`config.mk`:
```
export PLATFORM = asap7
export DESIGN_NAME = quantize_stream
export DESIGN_NICKNAME = d
export VERILOG_FILES = /design/src/rtl/quantize_pkg.sv /design/src/rtl/quant_lane.sv /design/src/rtl/quantize_stream.sv
export SDC_FILE = /design/constraint.sdc
export NUM_CORES = 2
export LEC_CHECK = 0
export BUFFER_PORTS_ARGS = -buffer_cell BUFx2_ASAP7_75t_R
export CORE_UTILIZATION = 35
export CORNER = TC
export CTS_CLUSTER_DIAMETER = 20
export CTS_CLUSTER_SIZE = 10
export DETAILED_ROUTE_END_ITERATION = 10
export PLACE_DENSITY = 0.58
export SKIP_LAST_GASP = 1
export SYNTH_ARGS = -nofsm -noshare
export SYNTH_HDL_FRONTEND = slang
export SYNTH_SLANG_ARGS = --single-unit
```
`constraint.sdc`:
```
# times in ps, capacitances in fF
create_clock -name clock -period 1395 [get_ports clock]
set_input_delay 69.75 -clock clock [delete_from_list [all_inputs] [get_ports clock]]
set_output_delay 69.75 -clock clock [all_outputs]
set_load 2 [all_outputs]
```
`src/rtl/quantize_pkg.sv`:
```
// Shared constants for the JPEG row quantizer: Annex K quantizer tables, their
// 16-bit reciprocals (built at elaboration) and the output saturation helper.
package quantize_pkg;

    typedef logic [0:63][7:0]  qtab_t;
    typedef logic [0:63][15:0] rtab_t;

    localparam qtab_t LUMA_Q = '{
        8'd16, 8'd11, 8'd10, 8'd16, 8'd24,  8'd40,  8'd51,  8'd61,
        8'd12, 8'd12, 8'd14, 8'd19, 8'd26,  8'd58,  8'd60,  8'd55,
        8'd14, 8'd13, 8'd16, 8'd24, 8'd40,  8'd57,  8'd69,  8'd56,
        8'd14, 8'd17, 8'd22, 8'd29, 8'd51,  8'd87,  8'd80,  8'd62,
        8'd18, 8'd22, 8'd37, 8'd56, 8'd68,  8'd109, 8'd103, 8'd77,
        8'd24, 8'd35, 8'd55, 8'd64, 8'd81,  8'd104, 8'd113, 8'd92,
        8'd49, 8'd64, 8'd78, 8'd87, 8'd103, 8'd121, 8'd120, 8'd101,
        8'd72, 8'd92, 8'd95, 8'd98, 8'd112, 8'd100, 8'd103, 8'd99
    };

    localparam qtab_t CHROMA_Q = '{
        8'd17, 8'd18, 8'd24, 8'd47, 8'd99, 8'd99, 8'd99, 8'd99,
        8'd18, 8'd21, 8'd26, 8'd66, 8'd99, 8'd99, 8'd99, 8'd99,
        8'd24, 8'd26, 8'd56, 8'd99, 8'd99, 8'd99, 8'd99, 8'd99,
        8'd47, 8'd66, 8'd99, 8'd99, 8'd99, 8'd99, 8'd99, 8'd99,
        8'd99, 8'd99, 8'd99, 8'd99, 8'd99, 8'd99, 8'd99, 8'd99,
        8'd99, 8'd99, 8'd99, 8'd99, 8'd99, 8'd99, 8'd99, 8'd99,
        8'd99, 8'd99, 8'd99, 8'd99, 8'd99, 8'd99, 8'd99, 8'd99,
        8'd99, 8'd99, 8'd99, 8'd99, 8'd99, 8'd99, 8'd99, 8'd99
    };

    // Rounded 65536/Q; every table entry is >= 10 so the result fits 16 bits.
    function automatic rtab_t make_recip(input qtab_t q);
        rtab_t r;
        for (int i = 0; i < 64; i++) begin
            r[i] = 16'((32'd65536 + 32'(q[i] >> 1)) / 32'(q[i]));
        end
        return r;
    endfunction

    localparam rtab_t LUMA_R   = make_recip(LUMA_Q);
    localparam rtab_t CHROMA_R = make_recip(CHROMA_Q);

    // Clamp a magnitude to the largest positive value of an out_w-bit signed word.
    function automatic logic [31:0] sat_mag(input logic [31:0] mag, input int out_w);
        logic [31:0] lim;
        lim = (32'd1 << (out_w - 1)) - 32'd1;
        return (mag > lim) ? lim : mag;
    endfunction

endpackage

```
`src/rtl/quant_lane.sv`:
```
// One coefficient lane: |c| * reciprocal in stage 1, round/saturate/re-sign in stage 2.
// Bypass carries |c| through the same two registers so latency never changes.
module quant_lane
    import quantize_pkg::*;
#(
    parameter int COEF_W = 12,
    parameter int OUT_W  = 10
) (
    input  logic              clk,
    input  logic              rst_n,
    input  logic              en1_i,
    input  logic              en2_i,
    input  logic [COEF_W-1:0] coeff_i,
    input  logic [15:0]       recip_i,
    input  logic              bypass_i,
    output logic [OUT_W-1:0]  q_o
);
    localparam int AW = COEF_W + 1;
    localparam int PW = AW + 16;

    logic [AW-1:0]    c_ext;
    logic [AW-1:0]    abs_d, abs_q;
    logic [PW-1:0]    prod_d, prod_q;
    logic             neg_q, byp_q;
    logic [PW:0]      rounded;
    logic [31:0]      mag, sat;
    logic [OUT_W-1:0] q_d, q_q;

    // One extra bit keeps the magnitude of the most negative input exact.
    assign c_ext  = {coeff_i[COEF_W-1], coeff_i};
    assign abs_d  = c_ext[AW-1] ? (~c_ext + AW'(1)) : c_ext;
    assign prod_d = PW'(abs_d) * PW'(recip_i);

    assign rounded = {1'b0, prod_q} + (PW+1)'(32'h8000);
    assign mag     = byp_q ? 32'(abs_q) : 32'(rounded >> 16);
    assign sat     = sat_mag(mag, OUT_W);
    assign q_d     = neg_q ? OUT_W'(32'd0 - sat) : OUT_W'(sat);

    always_ff @(posedge clk or negedge rst_n) begin
        if (!rst_n) begin
            abs_q  <= '0;
            prod_q <= '0;
            neg_q  <= 1'b0;
            byp_q  <= 1'b0;
            q_q    <= '0;
        end else begin
            if (en1_i) begin
                abs_q  <= abs_d;
                prod_q <= prod_d;
                neg_q  <= coeff_i[COEF_W-1];
                byp_q  <= bypass_i;
            end
            if (en2_i) begin
                q_q <= q_d;
            end
        end
    end

    assign q_o = q_q;
endmodule

```
`src/rtl/quantize_stream.sv`:
```
// Streams 8x8 DCT blocks one row per beat through eight quant_lane instances,
// tracking row index and the luma/chroma table choice latched on each block's row 0.
module quantize_stream
    import quantize_pkg::*;
#(
    parameter int COEF_W = 12,
    parameter int OUT_W  = 10,
    parameter int LANES  = 8
) (
    input  logic                    clock,
    input  logic                    reset_n,
    input  logic                    flush,
    input  logic                    in_valid,
    output logic                    in_ready,
    input  logic [LANES*COEF_W-1:0] in_coeffs,
    input  logic                    is_luminance,
    input  logic                    quantize_off,
    output logic                    out_valid,
    input  logic                    out_ready,
    output logic [LANES*OUT_W-1:0]  out_coeffs,
    output logic [2:0]              out_row,
    output logic                    out_last
);
    if (LANES != 8) begin : g_lanes_chk
        $error("quantize_stream supports LANES == 8 only");
    end
    if (OUT_W > COEF_W) begin : g_width_chk
        $error("quantize_stream requires OUT_W <= COEF_W");
    end

    logic       alive_q;
    logic [2:0] row_d, row_q;
    logic       luma_d, luma_q;
    logic       v1_d, v1_q, v2_d, v2_q;
    logic [2:0] row1_d, row1_q, row2_d, row2_q;
    logic       adv2, accept, cur_luma, en2;

    // Stage 1 only moves when stage 2 is draining, so both stages advance in lockstep.
    assign adv2     = !v2_q || out_ready;
    assign in_ready = alive_q && !flush && adv2;
    assign accept   = in_valid && in_ready;
    assign en2      = adv2 && v1_q && !flush;
    assign cur_luma = (row_q == 3'd0) ? is_luminance : luma_q;

    always_comb begin
        row_d  = row_q;
        luma_d = luma_q;
        v1_d   = v1_q;
        v2_d   = v2_q;
        row1_d = row1_q;
        row2_d = row2_q;
        if (flush) begin
            row_d = 3'd0;
            v1_d  = 1'b0;
            v2_d  = 1'b0;
        end else if (adv2) begin
            v2_d = v1_q;
            v1_d = accept;
            if (v1_q) begin
                row2_d = row1_q;
            end
            if (accept) begin
                row1_d = row_q;
                row_d  = row_q + 3'd1;
                if (row_q == 3'd0) begin
                    luma_d = is_luminance;
                end
            end
        end
    end

    always_ff @(posedge clock or negedge reset_n) begin
        if (!reset_n) begin
            alive_q <= 1'b0;
            row_q   <= 3'd0;
            luma_q  <= 1'b1;
            v1_q    <= 1'b0;
            v2_q    <= 1'b0;
            row1_q  <= 3'd0;
            row2_q  <= 3'd0;
        end else begin
            alive_q <= 1'b1;
            row_q   <= row_d;
            luma_q  <= luma_d;
            v1_q    <= v1_d;
            v2_q    <= v2_d;
            row1_q  <= row1_d;
            row2_q  <= row2_d;
        end
    end

    for (genvar k = 0; k < LANES; k++) begin : g_lane
        logic [5:0]  idx;
        logic [15:0] recip;
        assign idx   = {row_q, 3'(k)};
        assign recip = cur_luma ? LUMA_R[idx] : CHROMA_R[idx];

        quant_lane #(
            .COEF_W (COEF_W),
            .OUT_W  (OUT_W)
        ) u_lane (
            .clk      (clock),
            .rst_n    (reset_n),
            .en1_i    (accept),
            .en2_i    (en2),
            .coeff_i  (in_coeffs[k*COEF_W +: COEF_W]),
            .recip_i  (recip),
            .bypass_i (quantize_off),
            .q_o      (out_coeffs[k*OUT_W +: OUT_W])
        );
    end

    assign out_valid = v2_q;
    assign out_row   = row2_q;
    assign out_last  = (row2_q == 3'd7);
endmodule

```
# Word level (Yosys, flattened, before mapping)
# Memories as Yosys holds them, arrays and structs flattened.
# Index checks and enable logic that the tools add are counted.
[op_classes]
order_cmp = 16
n_bitwise = 17
eq_ne = 1
n_addsub = 25
reduce_logical = 14
muxes = 80
mul = 8
[op_table]
columns = ["op", "count"]
rows = [
  ["$mux 16", 40],
  ["$add 29x16->30 const B", 8],
  ["$mul 13x16->29", 8],
  ["$mux 10", 16],
  ["$gt 14x9->1 const B", 8],
  ["$mux 14", 8],
  ["$add 13x1->13 const B", 8],
  ["$mux 13", 8],
  ["$not 13->13", 8],
  ["$sub 1x10->10 const A", 8],
  ["$ge 7x7->1 const B", 8],
  ["$not 6->7", 8],
  ["$mux 3", 3],
  ["$reduce_and 3->1", 2],
  ["$logic_and 1x1->1", 5],
  ["$mux 1", 5],
  ["$reduce_bool 2->1", 2],
  ["$add 3x1->3 const B", 1],
  ["$eq 3x3->1 const B", 1],
  ["$logic_not 3->1", 1],
  ["$logic_not 1->1", 2],
  ["$reduce_and 2->1", 1],
  ["$logic_or 1x1->1", 1],
  ["$not 1->1", 1],
]
[totals]
register_bits = 438
in_bits = 103
wordCells = 217
rom_bits = 16384
mem_count = 16
[mem_list]
columns = ["memory", "depth", "word_bits", "read_ports", "rd_clocked_by_memory_dff", "write_ports", "line", "rtl"]
rows = [
  ["(no name shown)", 64, 16, 1, 0, 0, "quantize_stream.sv:96", "assign recip = cur_luma ? LUMA_R[idx] : CHROMA_R[idx];"],
  ["(no name shown)", 64, 16, 1, 0, 0, "quantize_stream.sv:96", ""],
  ["(no name shown)", 64, 16, 1, 0, 0, "quantize_stream.sv:96", ""],
  ["(no name shown)", 64, 16, 1, 0, 0, "quantize_stream.sv:96", ""],
  ["(no name shown)", 64, 16, 1, 0, 0, "quantize_stream.sv:96", ""],
  ["(no name shown)", 64, 16, 1, 0, 0, "quantize_stream.sv:96", ""],
  ["+10 memories", "--", "--", "--", "--", "--", "--", ""],
]

# Longest topological paths before layout
[depth]
word_depth = 7
depth_mapped = 31
ltp_nobuf = 28

# Modules after synthesis
# Synthesis repeated with hierarchy kept, for this count alone.
[unflattened]
cells_unflattened = 8427
hier_area_um2 = 958.008
[by_module_without_submodules]
columns = ["module", "cells_each", "instances", "area_each_um2", "seq_area_each_um2"]
rows = [
  ["quant_lane (g_lane[0].u_lane ...)", 1006, 4, 114.424, 13.647],
  ["quant_lane (g_lane[5].u_lane ...)", 1033, 2, 117.836, 13.647],
  ["quant_lane (g_lane[4].u_lane)", 1066, 1, 121.247, 13.647],
  ["quant_lane (g_lane[7].u_lane)", 1022, 1, 115.896, 13.647],
  ["quantize_stream", 249, 1, 27.498, 4.928],
]

# Worst setup path before layout
# No wires, ideal clock.
[synth_timing]
path_type = "register to register"
startpoint = "register row_q[1]"
endpoint = "register g_lane[2].u_lane.prod_q[15]"
path_stages_with_launch = 27
period_less_slack_ps = 1024.1
arrival_time_ps = 1005.0
path_slack_ps = 370.9
required_ps = 1375.9
path_cell_list = "DFFASRHQNx1 BUFx6f BUFx3 BUFx2 BUFx2 BUFx2 BUFx2 AND3x1 AOI21x1 BUFx2 NAND2x1 FAx1 INVx1 FAx1 FAx1 FAx1 INVx1 FAx1 AND2x2 OR5x1 OR2x2 AO21x1 OA211x2 MAJx2 MAJx2 XNOR2x2 AO21x1"
[synth_between]
elab_chain_len = 6
elab_cells_between_ends = 11
[synth_rtl]
columns = ["item", "line", "rtl"]
rows = [
  ["start: declaration", "quantize_stream.sv:32", "logic [2:0] row_d, row_q;"],
  ["start signal: assignment", "quantize_stream.sv:83", "row_q <= row_d;"],
  ["$not 6->7 (not written as such)", "quantize_stream.sv:96", ""],
  ["$mem_v2 64x16", "--", ""],
  ["$mux 16 (not written as such) (2 in series)", "quantize_stream.sv:96", ""],
  ["$mux 16 (*)", "quantize_stream.sv:96", ""],
  ["$mul 13x16->29 (*)", "quant_lane.sv:32", "assign prod_d = PW'(abs_d) * PW'(recip_i);"],
  ["end signal: assignment", "quant_lane.sv:49", "prod_q <= prod_d;"],
  ["end: declaration", "quant_lane.sv:23", "logic [PW-1:0] prod_d, prod_q;"],
]
# Every way passes the cells marked *; elsewhere a longest branch is shown, timed or not. The select of a mux whose other input is x is not followed.
# A chain may end at the register's enable or synchronous reset.

# Worst setup path in the final report
[layout_timing]
startpoint = "register row_q[0]"
endpoint = "register g_lane[2].u_lane.prod_q[23]"
# Same word-level chain as after synthesis.

==> impl_metrics.csv <==
group,metric,value,unit
sta,max_slew.worst_pin.slew,305.6,ps
synth,ys.flop_type,"DFFASRHQNx1",
synth,synth_largest_type_area_fraction,0.1478,
setup_path,rr_startpoint,"row_q[0]$_DFFE_PN0P_",
clock_network,max-clock-path-buffers,3,
setup_path,cp_data_required_time,1458,ps
clock_network,tritoncts.num_buffers,30,
route,avgRoutedWirePerCell,2.804,um
layout,drive_above_1_share,0.3812,
synth,yosysMostFrequentCell,"INVx1",
placed_design,placedInstanceArea,761.7,sq um
sta,finalHoldViolations,0,
sta,setup_viol,0,
route,drtIter0Drc,1263,
hold_path,hp-class,"input pin to asynchronous set/reset pin",
sta,final.setup.tns,0,ps
clock_network,cts_htree_levels,1,
power_and_ir_drop,comb_power_share,0.848,
placed_design,hpwlAfterDp,15770,um
sta,max_freq,0.8386,GHz
clock_network,clkLatencyLatePin,91,ps
setup_path,r2r_path_end,"g_lane[2].u_lane.prod_q[23]$_DFFE_PN0P_",
layout,finish.utilization,0.3671,
setup_path,worst-path-max-fanout,18,
layout,multiInputGateArea,585.2,sq um
flow_run,max_cap_violations,0,
setup_path,cp_slowest_cell,"DFFASRHQNx1",
floorplanning,die_x,48.08,um
setup_path,depth_of_the_worst_register_to_register_path,22,
global_route,grt_use_total,0.09791,
clock_network,ctsResizeCount,0,
power_and_ir_drop,switchingPower,0.002094,W
clock_network,clockRootBuffer,"BUFx16f",
placed_design,portBuffers,188,
global_route,overflow,0,
layout,final_net_count,7095,
power_and_ir_drop,power_density,5925,nW/um^2
clock_network,clock_slew_at_reported_path_ffs,12,ps
synth,flip_flop_and_latch_count_after_synthesis,263,
sta,period_share,0.8548,
global_route,grt_max_degree,109,
floorplanning,floorplan.initialDensity,0.3519,
power_and_ir_drop,power.static_leakage,560.5,nW
power_and_ir_drop,share_seq_of_total_power,0.084,
synth,netlist.top_cell.by_area,"FAx1",
floorplanning,placement_rows,170,
route,via_per_inst,7.937,
layout,register_cell_area_after_layout,99.70,sq um
global_route,grt_pass1_wl,28830,um
layout,stdcell_count,6880,
sta,fin_crit,1192,ps
synth,synth_commonest_cells,"818 x INVx1, 538 x FAx1, 511 x AND2x2, 493 x XNOR2x2, 441 x NAND2x1",
synth,area_of_the_mapped_netlist,743.1,sq um
synth,ys_top_cells_by_area,"FAx1 15%, DFFASRHQNx1 13%, XNOR2x2 11%, AND2x2 6.0%, XOR2x2 5.9%",
setup_path,cpPeakStageDelay,126,ps
layout,area_growth,4.336,%
route,ant_nets,0,
layout,fillCellCount,10330,
sta,finalHoldWorstSlack,8.604,ps
floorplanning,total_die_area,2311,sq um
synth,syn_avg_cell_area,0.1192,sq um
route,drt-total-wl,19290,um
sta,rsz0062_at_grt,"no",
setup_path,timing.critical_path.cells,"AND4x1 -> AOI21x1 -> AND2x2 -> XNOR2x2 -> AOI21x1 -> NAND2x1 -> FAx1 -> INVx1 -> FAx1 -> FAx1 -> FAx1 -> INVx1 -> FAx1 -> AND2x2 -> OR5x1 -> OR2x2 -> AO21x1 -> OA211x2 -> OAI21x1 -> AO32x1 -> AO221x1 -> OA211x2",
placed_design,placed_cells_incl_taps,6846,
synth,postSynthCellCount,6236,
floorplanning,die_h,48.08,um
clock_network,clock_tree_from_tritoncts,"done",
setup_path,critical_path_class,"register to register",
synth,synth_warnings,1,
global_route,first_global_vias,49290,
outcome,outcome,"completed",
setup_path,timing.critical_path.mode_cell,"FAx1",
setup_path,r2r_setup_slack,203,ps
floorplanning,ios,189,
setup_path,startpoint_type_of_the_worst_setup_path,"register",
power_and_ir_drop,internal_power,0.002500,W
synth,post_synth_num_cell_types,47,
sta,maxSlewViolCount,0,
route,drt_first_pass_iters,4,
route,drc,0,
sta,finalClockSkew,13.02,ps
clock_network,tritoncts_num_sinks,263,
sta,maxSlewHeadroom,0.04512,
setup_path,cp_data_arrival_time,1256,ps
layout,design_area,775.3,sq um
synth,ys_async_sr_fraction,1.000,
layout,antenna-diode-count,0,
route,routed-via-count,54600,
power_and_ir_drop,switching_share,0.4558,
setup_path,crit_path_end_kind,"register",
power_and_ir_drop,p_clk_frac,0.067,
synth,share_of_the_yosys_chip_area_belonging_to_registers,0.1342,
placed_design,globalplace.congestion,0.6021,
power_and_ir_drop,peakVddDrop,0.002950,V
floorplanning,design.core.area,2112,sq um
## layout make-up
cell class	count	area share
timing repair buffer	224	0.02198
tie	264	0.01489
inverter	820	0.04632
clock buffer	30	0.01647
tap	426	0.01602
clock inverter	2	0.0008651
multi-input combinational	4851	0.7549
sequential	263	0.1286
## routing by layer
layer	wire length (um)	track usage	up-vias
M5	424	0.01258	2
M3	9545	0.2015	3285
M4	2008	0.02179	258
M1	-	-	19210
M7	0	0	-
M2	7311	0.2397	31850
M6	0	0	0
## cell families after synthesis
kind of cell,share of synthesized area
buffers and inverters,0.07819
AND/OR/NAND/NOR,0.2527
adder cells (fa/ha/maj),0.1741
other,0.00005886
AO/OA/AOI/OAI,0.1952
XOR/XNOR,0.1656
flip-flops,0.1342
## how the worst max path moves through the flow
stage	start	to	slack, ps	cells after the start
final	row_q[0]$_DFFE_PN0P_	g_lane[2].u_lane.prod_q[23]$_DFFE_PN0P_	203	22
after floorplan	row_q[1]$_DFFE_PN0P_	g_lane[2].u_lane.prod_q[15]$_DFFE_PN0P_	371	26
after global placement	row_q[0]$_DFFE_PN0P_	g_lane[2].u_lane.prod_q[23]$_DFFE_PN0P_	242	24
after CTS	row_q[0]$_DFFE_PN0P_	g_lane[2].u_lane.prod_q[23]$_DFFE_PN0P_	214	22
after global routing	row_q[0]$_DFFE_PN0P_	g_lane[2].u_lane.prod_q[23]$_DFFE_PN0P_	169	22
after detailed placement	row_q[0]$_DFFE_PN0P_	g_lane[2].u_lane.prod_q[23]$_DFFE_PN0P_	226	22
## sequential cells by signal, summed over array words and instances, names as in the netlist, 3 cells and up
register	count
g_lane.u_lane.prod_q	65
g_lane.u_lane.neg_q	8
g_lane.u_lane.abs_q	96
g_lane.u_lane.q_o	80
row1_q	3
out_row	3
row_q	3
## power by group through the flow
| stage | Clock [W] | Sequential [W] | Combinational, W |
|---|---|---|---|
| 2_1_floorplan | 0 | 0.000376 | 0.00357 |
| 3_3_place_gp | 0 | 0.000391 | 0.00388 |
| 3_5_place_dp | 0 | 0.000391 | 0.00391 |
| 4_1_cts | 0.000310 | 0.000388 | 0.00392 |
| 5_1_grt | 0.000319 | 0.000393 | 0.00409 |
| 6_report | 0.000308 | 0.000388 | 0.00390 |
## per-stage QoR
step,power (W),setup WS [ps]
after global routing,0.004803,169.2
after detailed placement,0.004300,225.6
after floorplan,0.003941,370.9
after global placement,0.004273,241.8
after CTS,0.004613,214.1
final,0.004594,202.6
## timing repair
item	CTS	global route
hold buffers	2	0
endpoints found under the hold margin	37	0
setup buffers	0	0
## worst max-delay path, delay by kind of cell (launching register included)
family,cells,cell delay [ps]
simple gates,6,309
xor+xnor,1,31
fa+ha+maj,5,356
compound gates,8,291
buf+inv,2,42
flops,1,126
## cells in the final DEF, fill, tap and decap left out, drive strengths merged, types with 2 or more instances in the layout
master / count
OR5: 10
AO31: 8
XOR2: 273
AO22: 49
AO21: 376
OA222: 3
AOI211: 19
AOI22: 37
AND5: 6
XNOR2: 494
OR4: 39
INV: 821
DFFASRHQN: 263
NOR3: 14
OAI21: 80
OA33: 4
AND4: 20
NAND3: 19
AND3: 213
TIEHI: 264
AO221: 29
AOI221: 4
OA21: 345
AO211: 10
OA211: 99
OAI22: 30
OA31: 15
AND2: 511
OA22: 34
NAND2: 441
AO32: 55
AOI21: 94
MAJ: 149
AO222: 2
OR3: 157
NOR2: 422
BUF: 254
FA: 538
OR2: 251
Power figures use the tool's default switching activity.
